File: src/rtl/boron_pkg.sv
// Shared widths, nominal core latency and arbiter FSM encoding.
package boron_pkg;

  localparam int unsigned TEXT_W       = 64;
  localparam int unsigned KEY_W        = 80;
  localparam int unsigned CORE_NOM_LAT = 27;

  typedef enum logic [1:0] {
    ST_IDLE   = 2'd0,
    ST_LAUNCH = 2'd1,
    ST_WAIT   = 2'd2,
    ST_RESP   = 2'd3
  } state_t;

endpackage

File: src/rtl/boron_rr_picker.sv
// Round-robin priority search: first valid requester at or above the
// pointer, wrapping to the lowest valid one below it.
module boron_rr_picker #(
  parameter  int unsigned NREQ = 4,
  localparam int unsigned ID_W = $clog2(NREQ)
) (
  input  logic [NREQ-1:0] i_req_valid,
  input  logic [ID_W-1:0] i_rr_ptr,
  output logic [ID_W-1:0] o_grant,
  output logic            o_any_valid
);

  logic            w_hi_found;
  logic [ID_W-1:0] w_hi_idx;
  logic [ID_W-1:0] w_lo_idx;

  // Descending scan so the lowest matching index is the one left standing.
  always_comb begin
    w_hi_found  = 1'b0;
    w_hi_idx    = '0;
    w_lo_idx    = '0;
    o_any_valid = 1'b0;
    for (int unsigned j = NREQ; j > 0; j--) begin
      if (i_req_valid[j-1]) begin
        o_any_valid = 1'b1;
        w_lo_idx    = ID_W'(j-1);
        if (ID_W'(j-1) >= i_rr_ptr) begin
          w_hi_found = 1'b1;
          w_hi_idx   = ID_W'(j-1);
        end
      end
    end
    o_grant = w_hi_found ? w_hi_idx : w_lo_idx;
  end

endmodule

File: src/rtl/boron_req_arbiter.sv
// Shares one Boron core among NREQ requesters: round-robin accept, start
// pulse, completion/timeout detection, tagged valid/ready response.
module boron_req_arbiter
  import boron_pkg::*;
#(
  parameter  int unsigned NREQ    = 4,
  parameter  int unsigned TIMEOUT = 63,
  localparam int unsigned ID_W    = $clog2(NREQ)
) (
  input  logic                    clk,
  input  logic                    reset,
  input  logic [NREQ-1:0]         req_valid,
  input  logic [TEXT_W*NREQ-1:0]  req_text,
  input  logic [KEY_W*NREQ-1:0]   req_key,
  output logic [NREQ-1:0]         req_ready,
  output logic                    resp_valid,
  input  logic                    resp_ready,
  output logic [ID_W-1:0]         resp_id,
  output logic [TEXT_W-1:0]       resp_text,
  output logic                    resp_err,
  output logic                    core_start,
  output logic [TEXT_W-1:0]       core_text,
  output logic [KEY_W-1:0]        core_key,
  input  logic                    core_fin,
  input  logic [TEXT_W-1:0]       core_cipher
);

  localparam int unsigned CNT_W = $clog2(TIMEOUT + 1);

  state_t            r_state;
  state_t            w_state_nxt;
  logic              r_fin_q;
  logic [ID_W-1:0]   r_rr_ptr;
  logic [CNT_W-1:0]  r_wait_cnt;
  logic [NREQ-1:0]   r_req_ready;
  logic              r_core_start;
  logic [TEXT_W-1:0] r_core_text;
  logic [KEY_W-1:0]  r_core_key;
  logic              r_resp_valid;
  logic [ID_W-1:0]   r_resp_id;
  logic [TEXT_W-1:0] r_resp_text;
  logic              r_resp_err;

  logic              w_fin_rise;
  logic [ID_W-1:0]   w_grant;
  logic              w_any_valid;
  logic [TEXT_W-1:0] w_text_sel;
  logic [KEY_W-1:0]  w_key_sel;
  logic [NREQ-1:0]   w_req_ready_nxt;
  logic              w_core_start_nxt;
  logic              w_resp_valid_nxt;
  logic              w_grant_load;
  logic              w_done_ok;
  logic              w_done_to;
  logic              w_handshake;

  assign w_fin_rise = core_fin & ~r_fin_q;

  boron_rr_picker #(.NREQ(NREQ)) u_picker (
    .i_req_valid (req_valid),
    .i_rr_ptr    (r_rr_ptr),
    .o_grant     (w_grant),
    .o_any_valid (w_any_valid)
  );

  // Select the granted requester's plaintext and key slices.
  always_comb begin
    w_text_sel = '0;
    w_key_sel  = '0;
    for (int unsigned i = 0; i < NREQ; i++) begin
      if (w_grant == ID_W'(i)) begin
        w_text_sel = req_text[i*TEXT_W +: TEXT_W];
        w_key_sel  = req_key[i*KEY_W +: KEY_W];
      end
    end
  end

  // Next state plus next values of the registered strobes.
  always_comb begin
    w_state_nxt      = r_state;
    w_req_ready_nxt  = '0;
    w_core_start_nxt = 1'b0;
    w_resp_valid_nxt = 1'b0;
    w_grant_load     = 1'b0;
    w_done_ok        = 1'b0;
    w_done_to        = 1'b0;
    w_handshake      = 1'b0;
    unique case (r_state)
      ST_IDLE: begin
        if (w_any_valid) begin
          w_req_ready_nxt = {{(NREQ-1){1'b0}}, 1'b1} << w_grant;
          w_grant_load    = 1'b1;
          w_state_nxt     = ST_LAUNCH;
        end
      end
      ST_LAUNCH: begin
        w_core_start_nxt = 1'b1;
        w_state_nxt      = ST_WAIT;
      end
      ST_WAIT: begin
        if (w_fin_rise) begin
          w_done_ok        = 1'b1;
          w_resp_valid_nxt = 1'b1;
          w_state_nxt      = ST_RESP;
        end else if (r_wait_cnt == CNT_W'(TIMEOUT)) begin
          w_done_to        = 1'b1;
          w_resp_valid_nxt = 1'b1;
          w_state_nxt      = ST_RESP;
        end
      end
      ST_RESP: begin
        if (resp_ready) begin
          w_handshake = 1'b1;
          w_state_nxt = ST_IDLE;
        end else begin
          w_resp_valid_nxt = 1'b1;
        end
      end
      default: w_state_nxt = ST_IDLE;
    endcase
  end

  // FSM state register.
  always_ff @(posedge clk or negedge reset) begin
    if (!reset) r_state <= ST_IDLE;
    else        r_state <= w_state_nxt;
  end

  // Datapath, strobes, timeout counter and round-robin pointer.
  always_ff @(posedge clk or negedge reset) begin
    if (!reset) begin
      r_fin_q      <= 1'b0;
      r_rr_ptr     <= '0;
      r_wait_cnt   <= '0;
      r_req_ready  <= '0;
      r_core_start <= 1'b0;
      r_core_text  <= '0;
      r_core_key   <= '0;
      r_resp_valid <= 1'b0;
      r_resp_id    <= '0;
      r_resp_text  <= '0;
      r_resp_err   <= 1'b0;
    end else begin
      r_fin_q      <= core_fin;
      r_req_ready  <= w_req_ready_nxt;
      r_core_start <= w_core_start_nxt;
      r_resp_valid <= w_resp_valid_nxt;
      if (w_grant_load) begin
        r_core_text <= w_text_sel;
        r_core_key  <= w_key_sel;
        r_resp_id   <= w_grant;
      end
      if (r_state == ST_LAUNCH)    r_wait_cnt <= '0;
      else if (r_state == ST_WAIT) r_wait_cnt <= r_wait_cnt + 1'b1;
      if (w_done_ok) begin
        r_resp_text <= core_cipher;
        r_resp_err  <= 1'b0;
      end else if (w_done_to) begin
        r_resp_text <= '0;
        r_resp_err  <= 1'b1;
      end
      if (w_handshake)
        r_rr_ptr <= (r_resp_id == ID_W'(NREQ-1)) ? '0 : r_resp_id + 1'b1;
    end
  end

  assign req_ready  = r_req_ready;
  assign core_start = r_core_start;
  assign core_text  = r_core_text;
  assign core_key   = r_core_key;
  assign resp_valid = r_resp_valid;
  assign resp_id    = r_resp_id;
  assign resp_text  = r_resp_text;
  assign resp_err   = r_resp_err;

endmodule

File: config.mk
export PLATFORM = asap7
export DESIGN_NAME = boron_req_arbiter
export DESIGN_NICKNAME = d
export VERILOG_FILES = /design/src/rtl/boron_pkg.sv /design/src/rtl/boron_rr_picker.sv /design/src/rtl/boron_req_arbiter.sv
export SDC_FILE = /design/constraint.sdc
export NUM_CORES = 1
export LEC_CHECK = 0
export BUFFER_PORTS_ARGS = -buffer_cell BUFx2_ASAP7_75t_R
export CAP_MARGIN = 20
export CORE_AREA = 2 2 28 28.2
export CORNER = WC
export CTS_BUF_LIST = BUFx8_ASAP7_75t_R
export CTS_CLUSTER_SIZE = 16
export DETAILED_ROUTE_END_ITERATION = 10
export DIE_AREA = 0 0 30 30.2
export SYNTH_ARGS = -nofsm -noshare
export SYNTH_HDL_FRONTEND = slang
export SYNTH_SLANG_ARGS = --single-unit
File: constraint.sdc
# times in ps, capacitances in fF
create_clock -name clk -period 690 [get_ports clk]
set_clock_uncertainty 5 [all_clocks]
set_input_delay 0 -clock clk [delete_from_list [all_inputs] [get_ports clk]]
set_output_delay 0 -clock clk [all_outputs]
set_load 1 [all_outputs]
==> out/metrics.cfg, run 1 <==
[power]
p_clk_share_pct = 12.1
p_int_mw = 1.56
switchingPower_mw = 0.863
power_density_nw_per_um2 = 6690
p_leak_nw = 3790
vdd_ir_drop_max_uv = 2190
swShare_pct = 35.5
comb_power_share_pct = 63.4
seqPwrFrac_pct = 24.5

[route]
wl_per_cell_um = 3.08
drc = 0
wl_um = 11300
first_pass_iters = 5
ant_nets = 0
vias_per_cell = 7.37
drt_iter0_markers = 968
vias = 27100

[clock_tree]
cts_root_buf = BUFx8
clkTransAtPathRegs_ps = 21
cts_tree = done
h-tree-depth = 2
numCtsBuffers = 34
cts_setup_buffers = 0
cts_buffer_depth = 3
clkSinkCount = 228
clock_latency_ps = 119

[place]
placement.cell_area_um2 = 287
dp_hpwl_um = 7980
gp_congestion = 0.656
io_buffers = 864
place_ws_ps = 126

[final_layout]
layout_common_cells = 1798 x BUFx2, 296 x OA211x2, 242 x INVx1
layout-drive-gt1-share_pct = 72.3
areaGrowthSynthToFinish_pct = 65.0
nNetsFinal = 4058
fin_area_um2 = 363
fin_util_pct = 54.0
final_common_cell = BUFx2
num_antenna_cells = 0

[sta]
fin_crit_ps = 643
worst-slew-pin-transition_ps = 308
setup_viol_count_final = 0
max_freq_ghz = 1.55
setup_tns_ps = 0
maxSlewHeadroom_pct = 3.74
finalHoldWorstSlack_ps = 2.86
maxSlewViolCount = 0
fin_crit_sh_pct = 93.3
fin_ws_ps = 46.5
rsz0062_at_grt = false
final-hold-violation-count = 0

[synth]
postSynth.asyncResetShare_pct = 100
synth_ff_type = DFFASRHQNx1
netlist.area_leader.share_pct = 39.3
ys_seq_elements = 228
syn-cell-area_um2 = 220
seq_area_frac_synth_pct = 39.3
yosys.area.top_type = DFFASRHQNx1
synth_area_leaders = DFFASRHQNx1 39%, OA211x2 16%, AO221x1 9.6%, OA22x2 9.5%, OA21x2 7.0%
syn_avg_cell_area_um2 = 0.145
synth_cell_type_count = 31
yosysWarnings = 1
syn_inst = 1514

[floorplanning]
die_w_um = 30
core-area_um2 = 672
die_area_um2 = 906
pin_count = 865
num_rows = 96
fp.dieH_um = 30.2
initial_core_util_pct = 32.7

[grt]
first_global_vias = 22500
grt_overflow = 0
grt_usage_pct = 13.5
grt_max_degree = 109
grt_pass1_wl_um = 14800

[critical_path]
arrival_ps = 724
reg2reg_slack_ps = 47
crit_top_cell = BUFx2
crit_required_ps = 771
cp_cell_sequence = INVx8, OA21x2, OA211x2, AO221x1, BUFx2, OA22x2, BUFx2, BUFx2
slowest_delay_ps = 158
cp_max_fo = 43
reg2reg_depth = 8
critPathLaunchType = flop
path_buf_inv = 4
worstSetupPathType = reg2reg
r2r-start = r_rr_ptr[1]
slowest_stage = OA211x2
cp-end-kind = flop
path_delay_family = compound AO/OA/AOI/OAI gates
r2r-end = core_key[3]

[min_path]
hp-class = in2async

[status]
status = completed

[run]
maxCapViolations = 0

==> logic make-up after synthesis <==
logic type      synth area share, %
compound gates                 46.8
buf+inv                        12.3
flops                          39.3
simple gates                   1.48
xor+xnor                      0.146
other cells                  0.0199
==> power by group through the flow <==
stage / logic (mW) / registers, mW / clock network [mW]
detailed placement: 1.20 / 0.601 / 0
global placement: 1.20 / 0.600 / 0
CTS: 1.41 / 0.594 / 0.296
finish: 1.54 / 0.595 / 0.294
floorplan: 0.884 / 0.589 / 0
global route: 1.60 / 0.602 / 0.309
==> routing by layer <==
| layer | GRT usage (%) | up-vias | routed length [um] |
|---|---|---|---|
| M1 | - | 9340 | - |
| M2 | 25.8 | 14000 | 3200 |
| M3 | 23.8 | 3040 | 4740 |
| M4 | 9.36 | 696 | 2130 |
| M5 | 8.47 | 6 | 1250 |
| M6 | 0 | 4 | 0 |
| M7 | 0.118 | - | 14 |
==> sequential cells by signal, indices dropped and copies added (netlist names) <==
name        cells
resp_err        1
core_key       80
r_fin_q         1
resp_id         2
r_rr_ptr        2
resp_text      64
r_state         2
core_text      64
core_start      1
r_wait_cnt      6
req_ready       4
resp_valid      1
==> worst max path at each step <==
| stage | start | end | slack (ps) | depth (start not counted) |
|---|---|---|---|---|
| final | r_rr_ptr[1] | core_key[3] | 47 | 8 |
| after global routing | r_rr_ptr[1] | core_key[23] | 34 | 8 |
| after CTS | r_rr_ptr[1] | core_key[53] | 81 | 8 |
| after detailed placement | r_rr_ptr[1] | core_text[24] | 126 | 6 |
| after global placement | r_rr_ptr[1] | core_text[24] | 137 | 6 |
| after floorplan | r_rr_ptr[1] | core_key[0] | 263 | 9 |
==> cell usage after synthesis (all sizes together) (3+ instances only) <==
cell type,number
DFFASRHQN,228
OA22,144
AO22,64
OR4,3
OAI21,4
INV,236
OA21,150
AO221,145
OA211,296
AO21,15
OR2,4
AND2,3
NOR2,3
BUF,191
AND3,9
NAND2,8
==> layout make-up <==
type	instances	area (um^2)
multi-input cells	858	107
repair buffers	1824	134
tie cells	228	9.97
clock inverters	15	0.846
clock buffers	43	7.52
flip-flops and latches	228	86.4
inverters	236	10.4
well taps	241	7.03
fillers	3365	309
==> worst min-delay path, delay by kind of cell <==
family / cells / cell delay (ps)
buffers and inverters: 5 / 164
==> per-stage QoR <==
step	instances	total power [mW]
CTS	3304	2.30
finish	3673	2.43
detailed placement	2694	1.80
floorplan	1741	1.47
global placement	2694	1.80
global route	3673	2.51
==> timing repair <==
action / CTS / global route
endpoints found under the setup margin: 0 / 0
endpoints found under the hold margin: 280 / 180
hold buffers: 552 / 369
No activity file was read; power rests on OpenSTA's default activity.
==> run 2: changes to the inputs <==
- REMOVE_ABC_BUFFERS: unset -> 1
==> run 2 against run 1 <==
Fmax increased by 4.0%. Critical path depth decreased by 1. Setup slack improved by 25 ps. Register-to-register slack improved by 25 ps. Clock power about the same. Cell area decreased by 0.61%. Sequential share of layout area increased by 0.15 points. Combinational power about the same. Critical path type unchanged.
==> out/metrics.cfg, run 2 (synthesis results as in run 1) <==
[place]
dp_hpwl_um = 7880
dp.cells = 2705
place_ws_ps = 130
gp_congestion = 0.617
placement.cell_area_um2 = 289
io_buffers = 864

[sta]
fin_crit_sh_pct = 89.7
setup_viol_count_final = 0
maxSlewHeadroom_pct = 3.03
rsz0062_at_grt = false
fin_crit_ps = 619
finalHoldWorstSlack_ps = 7.38
worst-slew-pin-transition_ps = 310
final-hold-violation-count = 0
setup_tns_ps = 0
max_freq_ghz = 1.62
fin_ws_ps = 71.1
maxSlewViolCount = 0

[critical_path]
cp_max_fo = 97
r2r-end = core_key[32]
r2r-start = r_rr_ptr[1]
cp-end-kind = flop
critPathLaunchType = flop
worstSetupPathType = reg2reg
reg2reg_depth = 7
reg2reg_slack_ps = 71
arrival_ps = 720
crit_required_ps = 792

[min_path]
holdPathStages = 5
holdCritStartpoint = req_key[141]
hp-class = in2reg
whs_endpoint = core_key[61]

[route]
wl_m2_um = 3070
vias = 26800
route.m4.wl_um = 2000
wl_per_cell_um = 3.04
drt_iter0_markers = 831
ant_nets = 0
wl_m3_um = 4710
first_pass_iters = 5
wl_um = 11100
drc = 0
vias_per_cell = 7.38

[final_layout]
final_common_cell = BUFx2
num_antenna_cells = 0
nNetsFinal = 4018
largest_register_ffs = 80
areaGrowthSynthToFinish_pct = 64.0
layout_common_cells = 1742 x BUFx2, 296 x OA211x2, 245 x INVx1
layout.cells.non_filler = 3633
fillers = 3466
layout-drive-gt1-share_pct = 71.9
fin_util_pct = 53.7
fin_area_um2 = 361

[floorplanning]
core-area_um2 = 672
fp.dieH_um = 30.2
initial_core_util_pct = 32.7
num_rows = 96
die_area_um2 = 906
die_w_um = 30
pin_count = 865

[clock_tree]
clkSinkCount = 228
cts_root_buf = BUFx8
h-tree-depth = 2
clkTransAtPathRegs_ps = 22
clock_latency_ps = 115
numCtsBuffers = 34
cts_buffer_depth = 3
cts_tree = done

[grt]
grt_pass1_wl_um = 14600
first_global_vias = 22600
grt_overflow = 0
grt_usage_pct = 13.2
grt_max_degree = 98

[power]
power_density_nw_per_um2 = 6690
p_leak_nw = 3780
vdd_ir_drop_max_uv = 2040
p_total_mw = 2.41

[run]
maxCapViolations = 0

[status]
status = completed

[run 2: changes by cell type in the layout (fill, tap and decap cells not counted)]
cell    delta
INVx2      -2
INVx4      -1
BUFx2     -56
BUFx8      +1
BUFx3      +8
INVx1      +3
BUFx6f     +5
INVx3      -2
BUFx5      +3
INVx6      +1
[run 2: area by class of cell]
cell class	instances	area, um^2	area share, %
flip-flops and latches	228	86.4	24.0
tie cells	228	9.97	2.76
multi-input cells	858	107	29.5
clock inverters	14	0.744	0.206
clock buffers	44	7.70	2.13
repair buffers	1784	132	36.6
well taps	241	7.03	1.95
inverters	236	10.4	2.89
[run 2: worst max-delay path: stages, from the launching register on]
cell,delay (ps)
DFFASRHQNx1,156
OAI21x1,36
AO221x2,62
BUFx5,71
OA211x2,115
OA21x2,39
OA22x2,39
BUFx2,30
[run 2: power by group]
part	switching (mW)	total, mW	internal (mW)
logic	0.670	1.52	0.848
clock network	0.123	0.295	0.172
registers	0.0552	0.597	0.542
total	0.848	2.41	1.56
[run 2: worst max-delay path by stage]
stage | startpoint | end | slack [ps] | cells after the start
CTS | r_rr_ptr[1] | core_text[19] | 98 | 7
finish | r_rr_ptr[1] | core_key[32] | 71 | 7
global placement | r_rr_ptr[1] | core_text[63] | 135 | 6
global route | r_rr_ptr[1] | core_key[74] | 54 | 7
floorplan | r_state[1] | resp_id[0] | -236 | 3
detailed placement | r_rr_ptr[1] | core_text[9] | 130 | 6
[run 2: per-layer routing]
metal	part of all wire, %	global-route usage [%]	vias up
M1	-	-	9260
M2	28	25.4	13900
M3	43	23.7	2939
M4	18	8.11	763
M5	11	8.65	4
M6	0.036	0	2
M7	0.054	0.0680	-
[run 2: repair_timing]
action	in CTS	in global routing
hold buffers	555	315
setup buffers	0	0
endpoints found under the hold margin	291	148
